`src/rtl/coletor_jogada_pkg.sv`:
```
// rtl/coletor_jogada_pkg.sv - shared square width and state encodings for the move collector
package coletor_jogada_pkg;

  localparam int LARGURA_CASA = 6;

  // Encodings are shared with the control unit and the 7-segment debug decoder
  typedef enum logic [3:0] {
    OCIOSO         = 4'h0,
    ESPERA_ORIGEM  = 4'h1,
    ESPERA_DESTINO = 4'h2,
    PRONTA         = 4'h5,
    ERRO_T         = 4'hE
  } estado_t;

endpackage

```
`src/rtl/coletor_jogada_contador_timeout.sv`:
```
// rtl/coletor_jogada_contador_timeout.sv - saturating up-counter flagging the last allowed cycle
module contador_timeout #(
  parameter int TIMEOUT_CICLOS = 50000000,
  localparam int LARGURA = $clog2(TIMEOUT_CICLOS)
) (
  input  logic clock,
  input  logic reset,
  input  logic zera,
  input  logic conta,
  output logic fim
);

  logic [LARGURA-1:0] valor;

  // Count holds at the terminal value; the owner must leave its wait state there
  always_ff @(posedge clock or posedge reset) begin
    if (reset) begin
      valor <= '0;
    end else if (zera) begin
      valor <= '0;
    end else if (conta && !fim) begin
      valor <= valor + 1'b1;
    end
  end

  assign fim = (valor == LARGURA'(TIMEOUT_CICLOS - 1));

endmodule

```
`src/rtl/coletor_jogada.sv`:
```
// rtl/coletor_jogada.sv - collects an origin/destination square pair into one move
module coletor_jogada
  import coletor_jogada_pkg::*;
#(
  parameter int TIMEOUT_CICLOS = 50000000
) (
  input  logic                    clock,
  input  logic                    reset,
  input  logic                    habilita,
  input  logic                    casa_pulso,
  input  logic [LARGURA_CASA-1:0] casa,
  input  logic                    cancela,
  input  logic                    consumida,
  output logic                    temJogada,
  output logic [LARGURA_CASA-1:0] origem,
  output logic [LARGURA_CASA-1:0] destino,
  output logic                    erro,
  output logic [3:0]              db_estado
);

  estado_t estado, estadoProx;
  logic    capturaOrigem, capturaDestino;
  logic    contaTempo, fimTempo;

  contador_timeout #(
    .TIMEOUT_CICLOS(TIMEOUT_CICLOS)
  ) uContador (
    .clock (clock),
    .reset (reset),
    .zera  (capturaOrigem),
    .conta (contaTempo),
    .fim   (fimTempo)
  );

  // State register
  always_ff @(posedge clock or posedge reset) begin
    if (reset) begin
      estado <= OCIOSO;
    end else begin
      estado <= estadoProx;
    end
  end

  // Next state and capture strobes; losing habilita aborts from any state
  always_comb begin
    estadoProx     = estado;
    capturaOrigem  = 1'b0;
    capturaDestino = 1'b0;
    contaTempo     = 1'b0;
    if (!habilita) begin
      estadoProx = OCIOSO;
    end else begin
      unique case (estado)
        OCIOSO: estadoProx = ESPERA_ORIGEM;
        ESPERA_ORIGEM: begin
          if (casa_pulso) begin
            capturaOrigem = 1'b1;
            estadoProx    = ESPERA_DESTINO;
          end
        end
        ESPERA_DESTINO: begin
          // A strobe on the terminal cycle still beats the timeout
          if (cancela) begin
            estadoProx = ESPERA_ORIGEM;
          end else if (casa_pulso && (casa == origem)) begin
            estadoProx = ESPERA_ORIGEM;
          end else if (casa_pulso) begin
            capturaDestino = 1'b1;
            estadoProx     = PRONTA;
          end else if (fimTempo) begin
            estadoProx = ERRO_T;
          end else begin
            contaTempo = 1'b1;
          end
        end
        PRONTA: begin
          if (consumida) begin
            estadoProx = ESPERA_ORIGEM;
          end
        end
        ERRO_T: estadoProx = ESPERA_ORIGEM;
        default: estadoProx = OCIOSO;
      endcase
    end
  end

  // Square registers change only on a capture and survive cancel and timeout
  always_ff @(posedge clock or posedge reset) begin
    if (reset) begin
      origem  <= '0;
      destino <= '0;
    end else begin
      if (capturaOrigem) begin
        origem <= casa;
      end
      if (capturaDestino) begin
        destino <= casa;
      end
    end
  end

  assign temJogada = (estado == PRONTA);
  assign erro      = (estado == ERRO_T);
  assign db_estado = estado;

endmodule

```
`config.mk`:
```
export PLATFORM = asap7
export DESIGN_NAME = coletor_jogada
export DESIGN_NICKNAME = d
export VERILOG_FILES = /design/src/rtl/coletor_jogada_pkg.sv /design/src/rtl/coletor_jogada_contador_timeout.sv /design/src/rtl/coletor_jogada.sv
export SDC_FILE = /design/constraint.sdc
export NUM_CORES = 1
export LEC_CHECK = 0
export ABC_CLOCK_PERIOD_IN_PS = 550
export BUFFER_PORTS_ARGS = -buffer_cell BUFx2_ASAP7_75t_R
export CORE_MARGIN = 1
export CORE_UTILIZATION = 50
export CORNER = BC
export CTS_CLUSTER_SIZE = 28
export DETAILED_ROUTE_END_ITERATION = 7
export GPL_TIMING_DRIVEN = 1
export PLACE_DENSITY = 0.77
export SYNTH_ARGS = -nofsm -noshare
export SYNTH_HDL_FRONTEND = slang
export SYNTH_SLANG_ARGS = --single-unit
```
`constraint.sdc`:
```
# times in ps, capacitances in fF
create_clock -name clock -period 550 [get_ports clock]
set_clock_uncertainty 10 [all_clocks]
set_input_delay 0 -clock clock [delete_from_list [all_inputs] [get_ports clock]]
set_output_delay 0 -clock clock [all_outputs]
set_load 3 [all_outputs]
```
Word-level counts from Yosys, hierarchy flattened --
Index checks and enable logic that the tools add are counted.
Storage, ports and cells: input port bits 12, output and inout bits 18, word-level logic and storage cells 44, flip-flop bits (word level) 42
Cells by class: eq/ne operators 9, multiplexer cells 23, $add $sub $neg 1, reductions and logical operators 7
Operator list (count):
- 26-bit two-way mux | 2
- 4-bit two-way mux | 7
- 26-bit by 1-bit adder with 26-bit output (second input constant) | 1
- 26-bit equality test (second input constant) | 1
- 4-bit one-hot mux with 4 select lines | 1
- 1-bit two-way mux | 13
- 6-bit equality test | 1
- 3-bit inequality test (second input constant) | 2
- 6-bit by 5-bit inequality test with 1-bit output (second input constant) | 1
- 4-bit by 1-bit equality test with 1-bit output (second input constant) | 1
- 4-bit by 2-bit equality test with 1-bit output (second input constant) | 1
- 4-bit by 3-bit equality test with 1-bit output (second input constant) | 1
- 4-bit equality test (second input constant) | 1
- 4-bit logical NOT | 1
- 3-bit AND reduction | 1
- 1-bit logical AND | 2
- 2-bit nonzero test | 1
- 2-bit OR reduction | 1
- 1-bit logical NOT | 1

Depth between registers and ports, before layout --
Gate-level depths: netlist (run 1).
word-level depth 10, gate-level depth with buffers 7, mapped depth without buffers 5

Hierarchy --
From an unflattened synthesis (run 1), not the netlist that was laid out.
Unflattened totals: cell total of the unflattened synthesis 256, area total of the unflattened synthesis 35.896 um^2
By module, submodules not included:
- contador_timeout | times used 1, seq. area each 9.856 um^2, cells each 142, area an instance 21.010 um^2
- coletor_jogada | times used 1, seq. area each 6.065 um^2, cells each 114, area an instance 14.886 um^2

Worst setup path after synthesis (run 1) --
Ideal clock, no wire load.
kind register -> register, start register uContador.valor[0], end register uContador.valor[15], stages on the path, launching flop included 6, data required time 525.4 ps, library setup time 14.6 ps, path buffers 0, clock period less this slack 236.3 ps, setup slack 313.7 ps, data arrival time 211.6 ps, path through DFFASRHQNx1 > OR5x1 > OR4x2 > OR4x2 > XOR2x2 > AND2x2
On the way: cells in the longest elaborated chain, start to end 9, elaborated cells on any way between the ends 13, classes of those cells add/sub: 1; eq/ne: 1; mux: 8; reduce/logical: 3
RTL lines:
- start: declaration | RTL line coletor_jogada_contador_timeout.sv:13 | logic [LARGURA-1:0] valor;
- start signal: assignment | RTL line coletor_jogada_contador_timeout.sv:22 | valor <= valor + 1'b1;
- 26-bit equality test | RTL line coletor_jogada_contador_timeout.sv:26 | assign fim = (valor == LARGURA'(TIMEOUT_CICLOS - 1));
- 1-bit two-way mux | RTL line coletor_jogada.sv:70 | end else if (fimTempo) begin
- 1-bit two-way mux | RTL line coletor_jogada.sv:67 | end else if (casa_pulso) begin
- 1-bit two-way mux | RTL line coletor_jogada.sv:65 | end else if (casa_pulso && (casa == origem)) begin
- 1-bit two-way mux | RTL line coletor_jogada.sv:63 | if (cancela) begin
- 1-bit two-way mux | RTL line coletor_jogada.sv:53 | unique case (estado)
- 1-bit two-way mux | RTL line coletor_jogada.sv:50 | if (!habilita) begin
- 1-bit logical AND | RTL line coletor_jogada_contador_timeout.sv:21 | end else if (conta && !fim) begin
- 2-bit nonzero test (no source line)
Several ways; a longest one is shown, not always the timed one. The select of a mux whose other input is x is not followed. A chain may end at the register's enable or synchronous reset.

Worst setup path after layout (run 1) --
start register estado[3], in the netlist db_estado[3], end register uContador.valor[2]
On the way: cells in the longest elaborated chain, start to end 5, elaborated cells on any way between the ends 9, classes of those cells eq/ne: 2; mux: 5; reduce/logical: 2
RTL lines:
- start: declaration | RTL line coletor_jogada.sv:21 | estado_t estado, estadoProx;
- start signal: assignment | RTL line coletor_jogada.sv:40 | estado <= estadoProx;
- 4-bit by 2-bit equality test with 1-bit output | RTL line coletor_jogada.sv:53
- 1-bit two-way mux | RTL line coletor_jogada.sv:53
- 1-bit two-way mux | RTL line coletor_jogada.sv:50
- 1-bit logical AND | RTL line coletor_jogada_contador_timeout.sv:21
- 2-bit nonzero test (no source line)
Several ways; a longest one is shown, not always the timed one.

==> flow_metrics.py, run 1 <==
metrics = {
    "synth": {
        "synth.top_cells.by_count": "DFFASRHQNx1, INVx1, NAND2x1",
        "ys.warnings.count": 1,
        "yosysTopAreaCell": "DFFASRHQNx1",
        "syn-cell-area_um2": 35.7,
        "synth_cell_types": 31,
        "netlist_instances": 252,
        "async_reset_ff_share_pct": 100,
        "ys_ff_latch": 42,
        "yosysTopAreaCellShare_pct": 44.6,
        "synth_most_common_cell": "DFFASRHQNx1",
        "yosys-top-cells-area": "DFFASRHQNx1, NAND2x1, OA21x2",
        "syn_area_per_cell_um2": 0.142,
        "yosysSeqAreaShare_pct": 44.6,
        "ys.flop_type": "DFFASRHQNx1",
    },
    "grt": {
        "grt_pass1_wl_um": 1190,
        "overflow": 0,
        "first_global_vias": 2591,
        "grt_max_degree": 43,
        "grt_usage_pct": 8.28,
    },
    "placement": {
        "placed_cell_area_um2": 40.6,
        "gp_congestion": 0.548,
        "portBuffers": 29,
        "dpl.hpwl_um": 475,
    },
    "setup_path": {
        "critical-path-slowest-cell": "NAND2x1",
        "cp.required_ps": 568,
        "cpPeakStageDelay_ps": 74,
        "critical_path_arrival_ps": 285,
        "critPathCaptureType": "flip-flop",
        "path_class": "reg -> reg",
        "worstPathCellList": "AND5x2 -> NAND2x1 -> AND5x1 -> AO21x1",
        "reg2reg_depth": 4,
        "path_max_fanout": 33,
        "worstSetupStartpointType": "flip-flop",
    },
    "die": {
        "start_util_pct": 50.7,
        "core_area_um2": 70.5,
        "die_y_um": 10.5,
        "fp.dieW_um": 10.5,
        "num_rows": 31,
        "dieArea_um2": 109,
        "ios": 30,
    },
    "route": {
        "via_count": 2777,
        "drt_iter0_markers": 181,
        "drc": 0,
        "avgViaCountPerCell": 6.61,
        "detail_route.wirelength_um": 714,
        "dr.pass1.iters": 4,
        "wl_per_cell_um": 1.70,
        "ant_nets": 0,
    },
    "clocking": {
        "clk_latency_ps": 41,
        "clock_path_buffers": 2,
        "numCtsBuffers": 5,
        "htreeDepth": 2,
        "cts.sinks": 42,
        "cts_setup_buffers": 0,
        "root_buffer": "BUFx2",
        "clk_pin_slew_ps": 28,
        "cts_tree": "built",
    },
    "layout": {
        "multi_input_area_um2": 17.6,
        "final_nets": 369,
        "seq_area_um2": 15.9,
        "stdcell_area_um2": 44.3,
        "drive_above_1_share_pct": 36.3,
        "diodes": 0,
        "nFillCells": 372,
        "syn2layout_area_growth_pct": 23.9,
    },
    "timing": {
        "grt_setup_unrepaired": "no",
        "fin_crit_sh_pct": 48.7,
        "setup_violations": 0,
        "fin_crit_ps": 268,
        "whs_ps": 2.82,
        "final_hold_viol_count": 0,
        "drv_slew": 0,
        "relSlewSlack_pct": 19.2,
        "max_freq_ghz": 3.73,
        "fin_setup_tns_ps": 0,
        "worstMarginPinSlew_ps": 259,
    },
    "run": {
        "max_cap_viol_count": 0,
    },
    "power_and_ir_drop": {
        "finalPower_uw": 269,
        "p_per_area_mw_per_mm2": 6070,
        "ir_drop_v": 0.00215,
        "p_leak_uw": 0.0220,
    },
    "run_status": {
        "outcome": "finished clean",
    },
    "worst_hold_path": {
        "holdCritPathClass": "in -> reg",
        "min_path_cells": 5,
    },
}
==> routing by layer <==
| layer | GRT usage, % | wire length (µm) | vias up | share of wire, % |
|---|---|---|---|---|
| M7 | 0 | 0 | - | 0 |
| M6 | 0 | 0 | 0 | 0 |
| M5 | 2.60 | 25 | 0 | 3.5 |
| M4 | 2.17 | 76 | 29 | 11 |
| M3 | 16.3 | 348 | 182 | 49 |
| M2 | 19.4 | 264 | 1517 | 37 |
| M1 | - | - | 1049 | - |
==> critical path, delay by kind of cell (launching register included) <==
kind               cells  cell delay [ps]
DFF                    1               66
and+or+nand+nor        3              160
AOI/OAI and AO/OA      1               13
==> where the power goes <==
part / switching, µW / internal, µW
Combinational: 39.9 / 47.1
Sequential: 12.8 / 95.4
Clock: 39.5 / 34.1
==> state kept, by name, indices dropped and copies added, names as in the netlist <==
signal,cells
db_estado,4
origem,6
destino,6
uContador.valor,26
==> layout make-up <==
type,count,area share (%)
well taps,62,4.08
multi-input cells,167,39.7
clock buffers,7,1.75
flip-flops and latches,42,36.0
clock inverters,1,0.198
repair buffers,67,11.0
inverters,32,3.16
tie cells,42,4.15
==> cell usage in the layout, fill, tap and decap left out, types with 3 or more instances in the layout <==
| cell | n |
|---|---|
| BUFx2 | 72 |
| DFFASRHQNx1 | 42 |
| TIEHIx1 | 42 |
| INVx1 | 32 |
| NAND2x1 | 17 |
| AO21x1 | 16 |
| OA21x2 | 14 |
| AND3x1 | 13 |
| OR4x1 | 11 |
| OR3x1 | 11 |
| AND4x1 | 10 |
| AND2x2 | 10 |
| NOR2x1 | 10 |
| OAI21x1 | 9 |
| XOR2x2 | 7 |
| OA211x2 | 7 |
| OR5x1 | 4 |
| OR3x4 | 4 |
| OR4x2 | 4 |
| AND5x1 | 4 |
| NOR3x1 | 3 |
| OR2x2 | 3 |
==> final timing paths <==
| path | slack (ps) | from | end |
|---|---|---|---|
| max reg2reg | 282 | db_estado[3] | uContador.valor[2] |
| min reg2reg | 39 | destino[1] | destino[1] |
| min | 3 | casa[0] | origem[0] |
| max in group asynchronous | 477 | reset | uContador.valor[16] |
| min in group asynchronous | 13 | reset | destino[0] |
| max | 282 | db_estado[3] | uContador.valor[2] |
==> metrics by stage <==
step | std cells | worst slack (ps) | utilization (%)
after global placement | 374 | 295 | 57.6
after floorplan | 293 | 314 | -
after global routing | 420 | 277 | 62.8
after detailed placement | 374 | 291 | 57.6
final | 420 | 282 | 62.8
after CTS | 419 | 287 | 62.7
==> kinds of logic after synthesis <==
kind of cell	share of synthesized area, %
compound gates	15.1
buf+inv	6.16
flops	44.6
xor+xnor	4.53
simple gates	29.6
other cells	0.122
==> timing repair <==
action | in CTS | in global routing
hold endpoints to repair | 18 | 1
gates resized for setup | 0 | 0
hold buffers | 37 | 1
No activity file was read; power rests on OpenSTA's default activity.
==> run 2, diff against run 1 <==
ABC_AREA = 1   (was default)
ABC_CLOCK_PERIOD_IN_PS = 230   (was 550)
PLACE_DENSITY = 0.79   (was 0.77)
clock period = 230 ps   (was 550 ps; I/O delays follow)
==> flow_metrics.py, run 2 <==
metrics = {
    "synth": {
        "netlist_instances": 356,
        "synth.top_cells.by_count": "NOR2x1, NAND2x1, INVx1",
        "yosysSeqAreaShare_pct": 34.1,
        "syn_area_per_cell_um2": 0.131,
        "syn-cell-area_um2": 46.7,
        "async_reset_ff_share_pct": 100,
        "yosysTopAreaCell": "DFFASRHQNx1",
        "synth_most_common_cell": "NOR2x1",
        "yosysTopAreaCellShare_pct": 34.1,
        "ys.flop_type": "DFFASRHQNx1",
        "ys_ff_latch": 42,
        "yosys-top-cells-area": "DFFASRHQNx1, NOR2x1, NAND2x1",
        "synth_cell_types": 30,
        "ys.warnings.count": 1,
    },
    "route": {
        "dr.pass1.iters": 6,
        "detail_route.wirelength_um": 879,
        "wl_per_cell_um": 1.55,
        "avgViaCountPerCell": 5.99,
        "drt_iter0_markers": 42,
        "drc": 0,
        "ant_nets": 0,
        "via_count": 3405,
        "wl_m4_um": 83,
        "m3_length_um": 445,
        "wirelength_m2_um": 333,
    },
    "run": {
        "max_cap_viol_count": 0,
    },
    "setup_path": {
        "critical_path_arrival_ps": 240,
        "path_class": "reg -> reg",
        "cp.required_ps": 248,
        "worstPathCellList": "BUFx3 -> NOR2x1 -> NAND2x1 -> NOR2x1 -> NAND2x1 -> XOR2x2 -> NAND3x1 -> OAI21x1",
        "cpPeakStageDelay_ps": 53,
        "path_max_fanout": 4,
        "critical-path-slowest-cell": "DFFASRHQNx1",
        "r2r_slack_ps": 8,
        "critPathCaptureType": "flip-flop",
        "worstSetupStartpointType": "flip-flop",
    },
    "placement": {
        "gp_congestion": 0.546,
        "pre_cts_slack_ps": 3.79,
        "portBuffers": 29,
        "dpl.hpwl_um": 631,
    },
    "die": {
        "ios": 30,
        "die_y_um": 11.7,
        "fp.dieW_um": 11.7,
        "dieArea_um2": 136,
        "start_util_pct": 51.4,
        "core_area_um2": 90.8,
        "num_rows": 35,
    },
    "timing": {
        "fin_setup_tns_ps": 0,
        "setup_violations": 0,
        "whs_ps": 1.40,
        "fin_crit_ps": 222,
        "final_hold_viol_count": 0,
        "max_freq_ghz": 4.51,
        "drv_slew": 0,
        "worstMarginPinSlew_ps": 104,
        "setup_slack_ps": 8.05,
        "fin_crit_sh_pct": 96.5,
        "grt_setup_unrepaired": "no",
        "relSlewSlack_pct": 67.5,
    },
    "clocking": {
        "clock_path_buffers": 2,
        "htreeDepth": 2,
        "cts_tree": "built",
        "root_buffer": "BUFx2",
        "cts.sinks": 42,
        "clk_pin_slew_ps": 33,
        "numCtsBuffers": 5,
        "clk_latency_ps": 42,
    },
    "layout": {
        "final_nets": 509,
        "nFillCells": 450,
        "final_cell_mix": "BUFx2, NOR2x1, NAND2x1",
        "utilization_pct": 64.1,
        "layout_commonest_cell": "BUFx2",
        "top_regs": "uContador.valor (26), destino (6), origem (6)",
        "top_register": "uContador.valor",
        "syn2layout_area_growth_pct": 24.6,
        "drive_above_1_share_pct": 31.7,
        "diodes": 0,
        "largest_reg_flops": 26,
    },
    "power_and_ir_drop": {
        "p_leak_uw": 0.0313,
        "p_per_area_mw_per_mm2": 15500,
        "ir_drop_v": 0.00627,
    },
    "grt": {
        "grt_max_degree": 43,
        "first_global_vias": 3292,
        "grt_usage_pct": 8.15,
        "overflow": 0,
        "grt_pass1_wl_um": 1490,
    },
    "worst_hold_path": {
        "holdCritPathClass": "in -> reg",
    },
    "run_status": {
        "outcome": "finished clean",
    },
}
run 2: cell types whose count changed after synthesis, sizes merged, moves of 5 or more:
cell	before	now
OAI21	9	30
AOI21	1	9
AND4	10	3
AND5	5	0
NOR2	10	55
OA211	7	1
INV	32	52
OA21	14	9
OR4	15	0
OR3	15	4
NAND2	17	57
NOR3	3	8
BUF	10	15
NAND3	0	27
run 2: power by group:
group          internal (µW)  leakage (µW)  switching (µW)  total, µW
Clock                   38.2      0.000397             100        139
Sequential               283       0.00447            54.8        338
Combinational            211        0.0264             213        424
Total                    533        0.0313             369        901
run 2: cells by family after synthesis:
logic type | Yosys count | share of synthesized area (%)
AOI/OAI and AO/OA | 66 | 15.6
buffers and inverters | 67 | 8.21
DFF | 42 | 34.1
xor gates and xnor gates | 10 | 3.43
and+or+nand+nor | 170 | 38.6
other | 1 | 0.0936
run 2: worst paths after layout:
check                                        start                   to  depth (start not counted)
worst max-delay path            uContador.valor[5]  uContador.valor[10]                          8
worst min-delay path                    casa_pulso           destino[2]                          5
worst max register to register  uContador.valor[5]  uContador.valor[10]                          8
worst min register to register          destino[2]           destino[2]                          2
max in group asynchronous                    reset  uContador.valor[20]                          6
min in group asynchronous                    reset   uContador.valor[6]                          6
run 2: worst max-delay path: cells and delay by family (launching register included):
family,cells,cell delay [ps]
AOI/OAI and AO/OA,1,8
and+or+nand+nor,5,87
buffers and inverters,1,20
xor gates and xnor gates,1,29
DFF,1,53
run 2: layout make-up:
class | instances | area (µm²) | area share (%)
Inverter | 52 | 2.43 | 4.18
Tap cell | 70 | 2.04 | 3.51
Sequential cell | 42 | 15.9 | 27.4
Tie cell | 42 | 1.84 | 3.16
Timing Repair Buffer | 108 | 8.43 | 14.5
Multi-Input combinational cell | 246 | 26.9 | 46.3
Clock buffer | 5 | 0.365 | 0.626
Clock inverter | 3 | 0.248 | 0.426
run 2: metrics by stage:
stage | power, µW | instances | area (µm²)
2_1_floorplan | 622 | 397 | 48.5
3_3_place_gp | 702 | 506 | 53.5
3_5_place_dp | 708 | 506 | 53.5
4_1_cts | 894 | 563 | 57.7
5_1_grt | 936 | 568 | 58.2
6_report | 901 | 568 | 58.2
run 2: what timing repair did:
item,4_1_cts,5_1_grt
setup endpoints to repair,1,3
endpoints found under the hold margin,58,0
setup buffers,0,5
resized for setup,1,2
pin swaps,0,1
hold buffers,49,0
run 2: metal layers:
metal  vias up  share of wire (%)  track usage, %
M5           0                1.9            1.68
M2        1860                 38            18.5
M1        1363                  -               -
M3         166                 51            17.3
M7           -                  0               0
M4          16                9.4            2.01
M6           0                  0               0
==> run 3, diff against run 2 <==
BUFFER_PORTS_ARGS = default   (was -buffer_cell BUFx2_ASAP7_75t_R)
CORE_ASPECT_RATIO = 1.4   (was default)
CORE_MARGIN = 1.2   (was 1)
DONT_BUFFER_PORTS = 1   (was default)
PLACE_DENSITY = 0.76   (was 0.79)
==> flow_metrics.py, run 3 (same netlist as run 2, synthesis figures left out) <==
metrics = {
    "route": {
        "m3_length_um": 522,
        "dr.pass1.iters": 4,
        "drt_iter0_markers": 57,
        "wl_m4_um": 69,
        "ant_nets": 0,
        "wirelength_m2_um": 307,
        "detail_route.wirelength_um": 923,
        "avgViaCountPerCell": 5.99,
        "drc": 0,
        "via_count": 3329,
        "wl_per_cell_um": 1.66,
    },
    "die": {
        "start_util_pct": 52.1,
        "die_y_um": 13.8,
        "ios": 30,
        "fp.dieW_um": 10.6,
        "dieArea_um2": 146,
        "core_area_um2": 89.7,
        "num_rows": 41,
    },
    "grt": {
        "grt_max_degree": 43,
        "grt_pass1_wl_um": 1520,
        "overflow": 0,
        "grt_usage_pct": 7.88,
        "first_global_vias": 3267,
    },
    "layout": {
        "final_cell_mix": "BUFx2, NOR2x1, NAND2x1",
        "top_register": "uContador.valor",
        "nFillCells": 413,
        "largest_reg_flops": 26,
        "syn2layout_area_growth_pct": 22.4,
        "diodes": 0,
        "final_nets": 486,
        "layout_commonest_cell": "BUFx2",
        "drive_above_1_share_pct": 28.3,
        "instances_no_fill": 556,
        "top_regs": "uContador.valor (26), destino (6), origem (6)",
    },
    "timing": {
        "fin_crit_ps": 222,
        "fin_crit_sh_pct": 96.4,
        "setup_violations": 0,
        "worstMarginPinSlew_ps": 140,
        "relSlewSlack_pct": 56.2,
        "grt_setup_unrepaired": "no",
        "drv_slew": 0,
        "fin_setup_tns_ps": 0,
        "final_hold_viol_count": 0,
        "max_freq_ghz": 4.51,
    },
    "worst_hold_path": {
        "min_path_cells": 8,
        "holdCritPathClass": "in -> reg",
    },
    "power_and_ir_drop": {
        "p_leak_uw": 0.0301,
        "ir_drop_v": 0.00439,
        "p_per_area_mw_per_mm2": 15900,
    },
    "setup_path": {
        "path_class": "reg -> reg",
        "reg2reg_depth": 8,
        "critPathCaptureType": "flip-flop",
        "worstSetupStartpointType": "flip-flop",
        "cp.required_ps": 250,
        "cpPeakStageDelay_ps": 52,
        "critical-path-slowest-cell": "DFFASRHQNx1",
        "critical_path_arrival_ps": 241,
        "worstPathCellList": "NOR2x1 -> NAND2x1 -> INVx1 -> NAND3x1 -> OAI21x1 -> BUFx3 -> OR3x1 -> NAND2x2",
        "path_max_fanout": 13,
    },
    "placement": {
        "gp_congestion": 0.548,
        "portBuffers": 0,
        "dp_cells": 487,
        "dpl.hpwl_um": 646,
    },
    "clocking": {
        "htreeDepth": 2,
        "cts.sinks": 42,
        "numCtsBuffers": 5,
        "cts_tree": "built",
        "clk_pin_slew_ps": 19,
        "clk_latency_ps": 43,
        "clock_path_buffers": 2,
        "root_buffer": "BUFx4",
    },
    "run_status": {
        "outcome": "finished clean",
    },
    "run": {
        "max_cap_viol_count": 0,
    },
}
[run 3: changes by cell type in the layout (fill, tap and decap cells not counted), sizes merged]
cell	before	now
INV	55	52
BUF	113	92
[run 3: critical path, delay by kind of cell, from the launching register on]
| kind | cells | cell delay [ps] |
|---|---|---|
| flip-flops | 1 | 52 |
| AO/OA/AOI/OAI | 1 | 18 |
| buffers and inverters | 2 | 40 |
| AND/OR/NAND/NOR | 5 | 88 |
[run 3: metal layers]
metal	global-route usage, %	part of all wire, %	up-vias
M1	-	-	1316
M2	15.1	33	1845
M3	18.4	57	148
M4	1.94	7.5	20
M5	2.48	2.5	0
M6	0	0	0
M7	0	0	-
[run 3: per-stage QoR]
stage / hold slack [ps] / total power, µW / utilization, % / instance area [µm²] / setup slack (ps)
final: 6.64 / 910 / 63.8 / 57.2 / 8.19
after global routing: 6.25 / 939 / 63.8 / 57.2 / 2.75
after CTS: 5.33 / 907 / 63.6 / 57.0 / 6.08
after detailed placement: -8.93 / 661 / 57.5 / 51.6 / 10.0
after global placement: -8.86 / 656 / 57.5 / 51.6 / 12.1
after floorplan: -10.2 / 622 / - / 48.5 / 3.75
[run 3: power by group]
group / switching, µW / internal [µW]
combinational: 200 / 167
sequential: 57.1 / 284
clock: 91.5 / 111
total: 348 / 562
[run 3: repair_timing]
item,CTS,global route
endpoints found under the setup margin,0,6
hold buffers,61,0
hold endpoints to repair,73,0
gates resized for setup,0,1
setup buffers,0,1
[run 3: final timing paths]
check | startpoint | end | slack (ps)
max | uContador.valor[21] | uContador.valor[2] | 8
min | casa[2] | db_estado[2] | 7
max reg2reg | uContador.valor[21] | uContador.valor[2] | 8
min reg2reg | uContador.valor[3] | uContador.valor[3] | 43
max in group asynchronous | reset | uContador.valor[8] | 171
min in group asynchronous | reset | destino[3] | 11
[run 3: cell type report]
class,instances,area [µm²],area share [%]
sequential,42,15.9,27.8
inverter,52,2.43,4.26
tie,42,1.84,3.21
clock buffer,7,0.977,1.71
multi-input combinational,246,26.9,47.1
tap,82,2.39,4.18
timing repair buffer,85,6.69,11.7
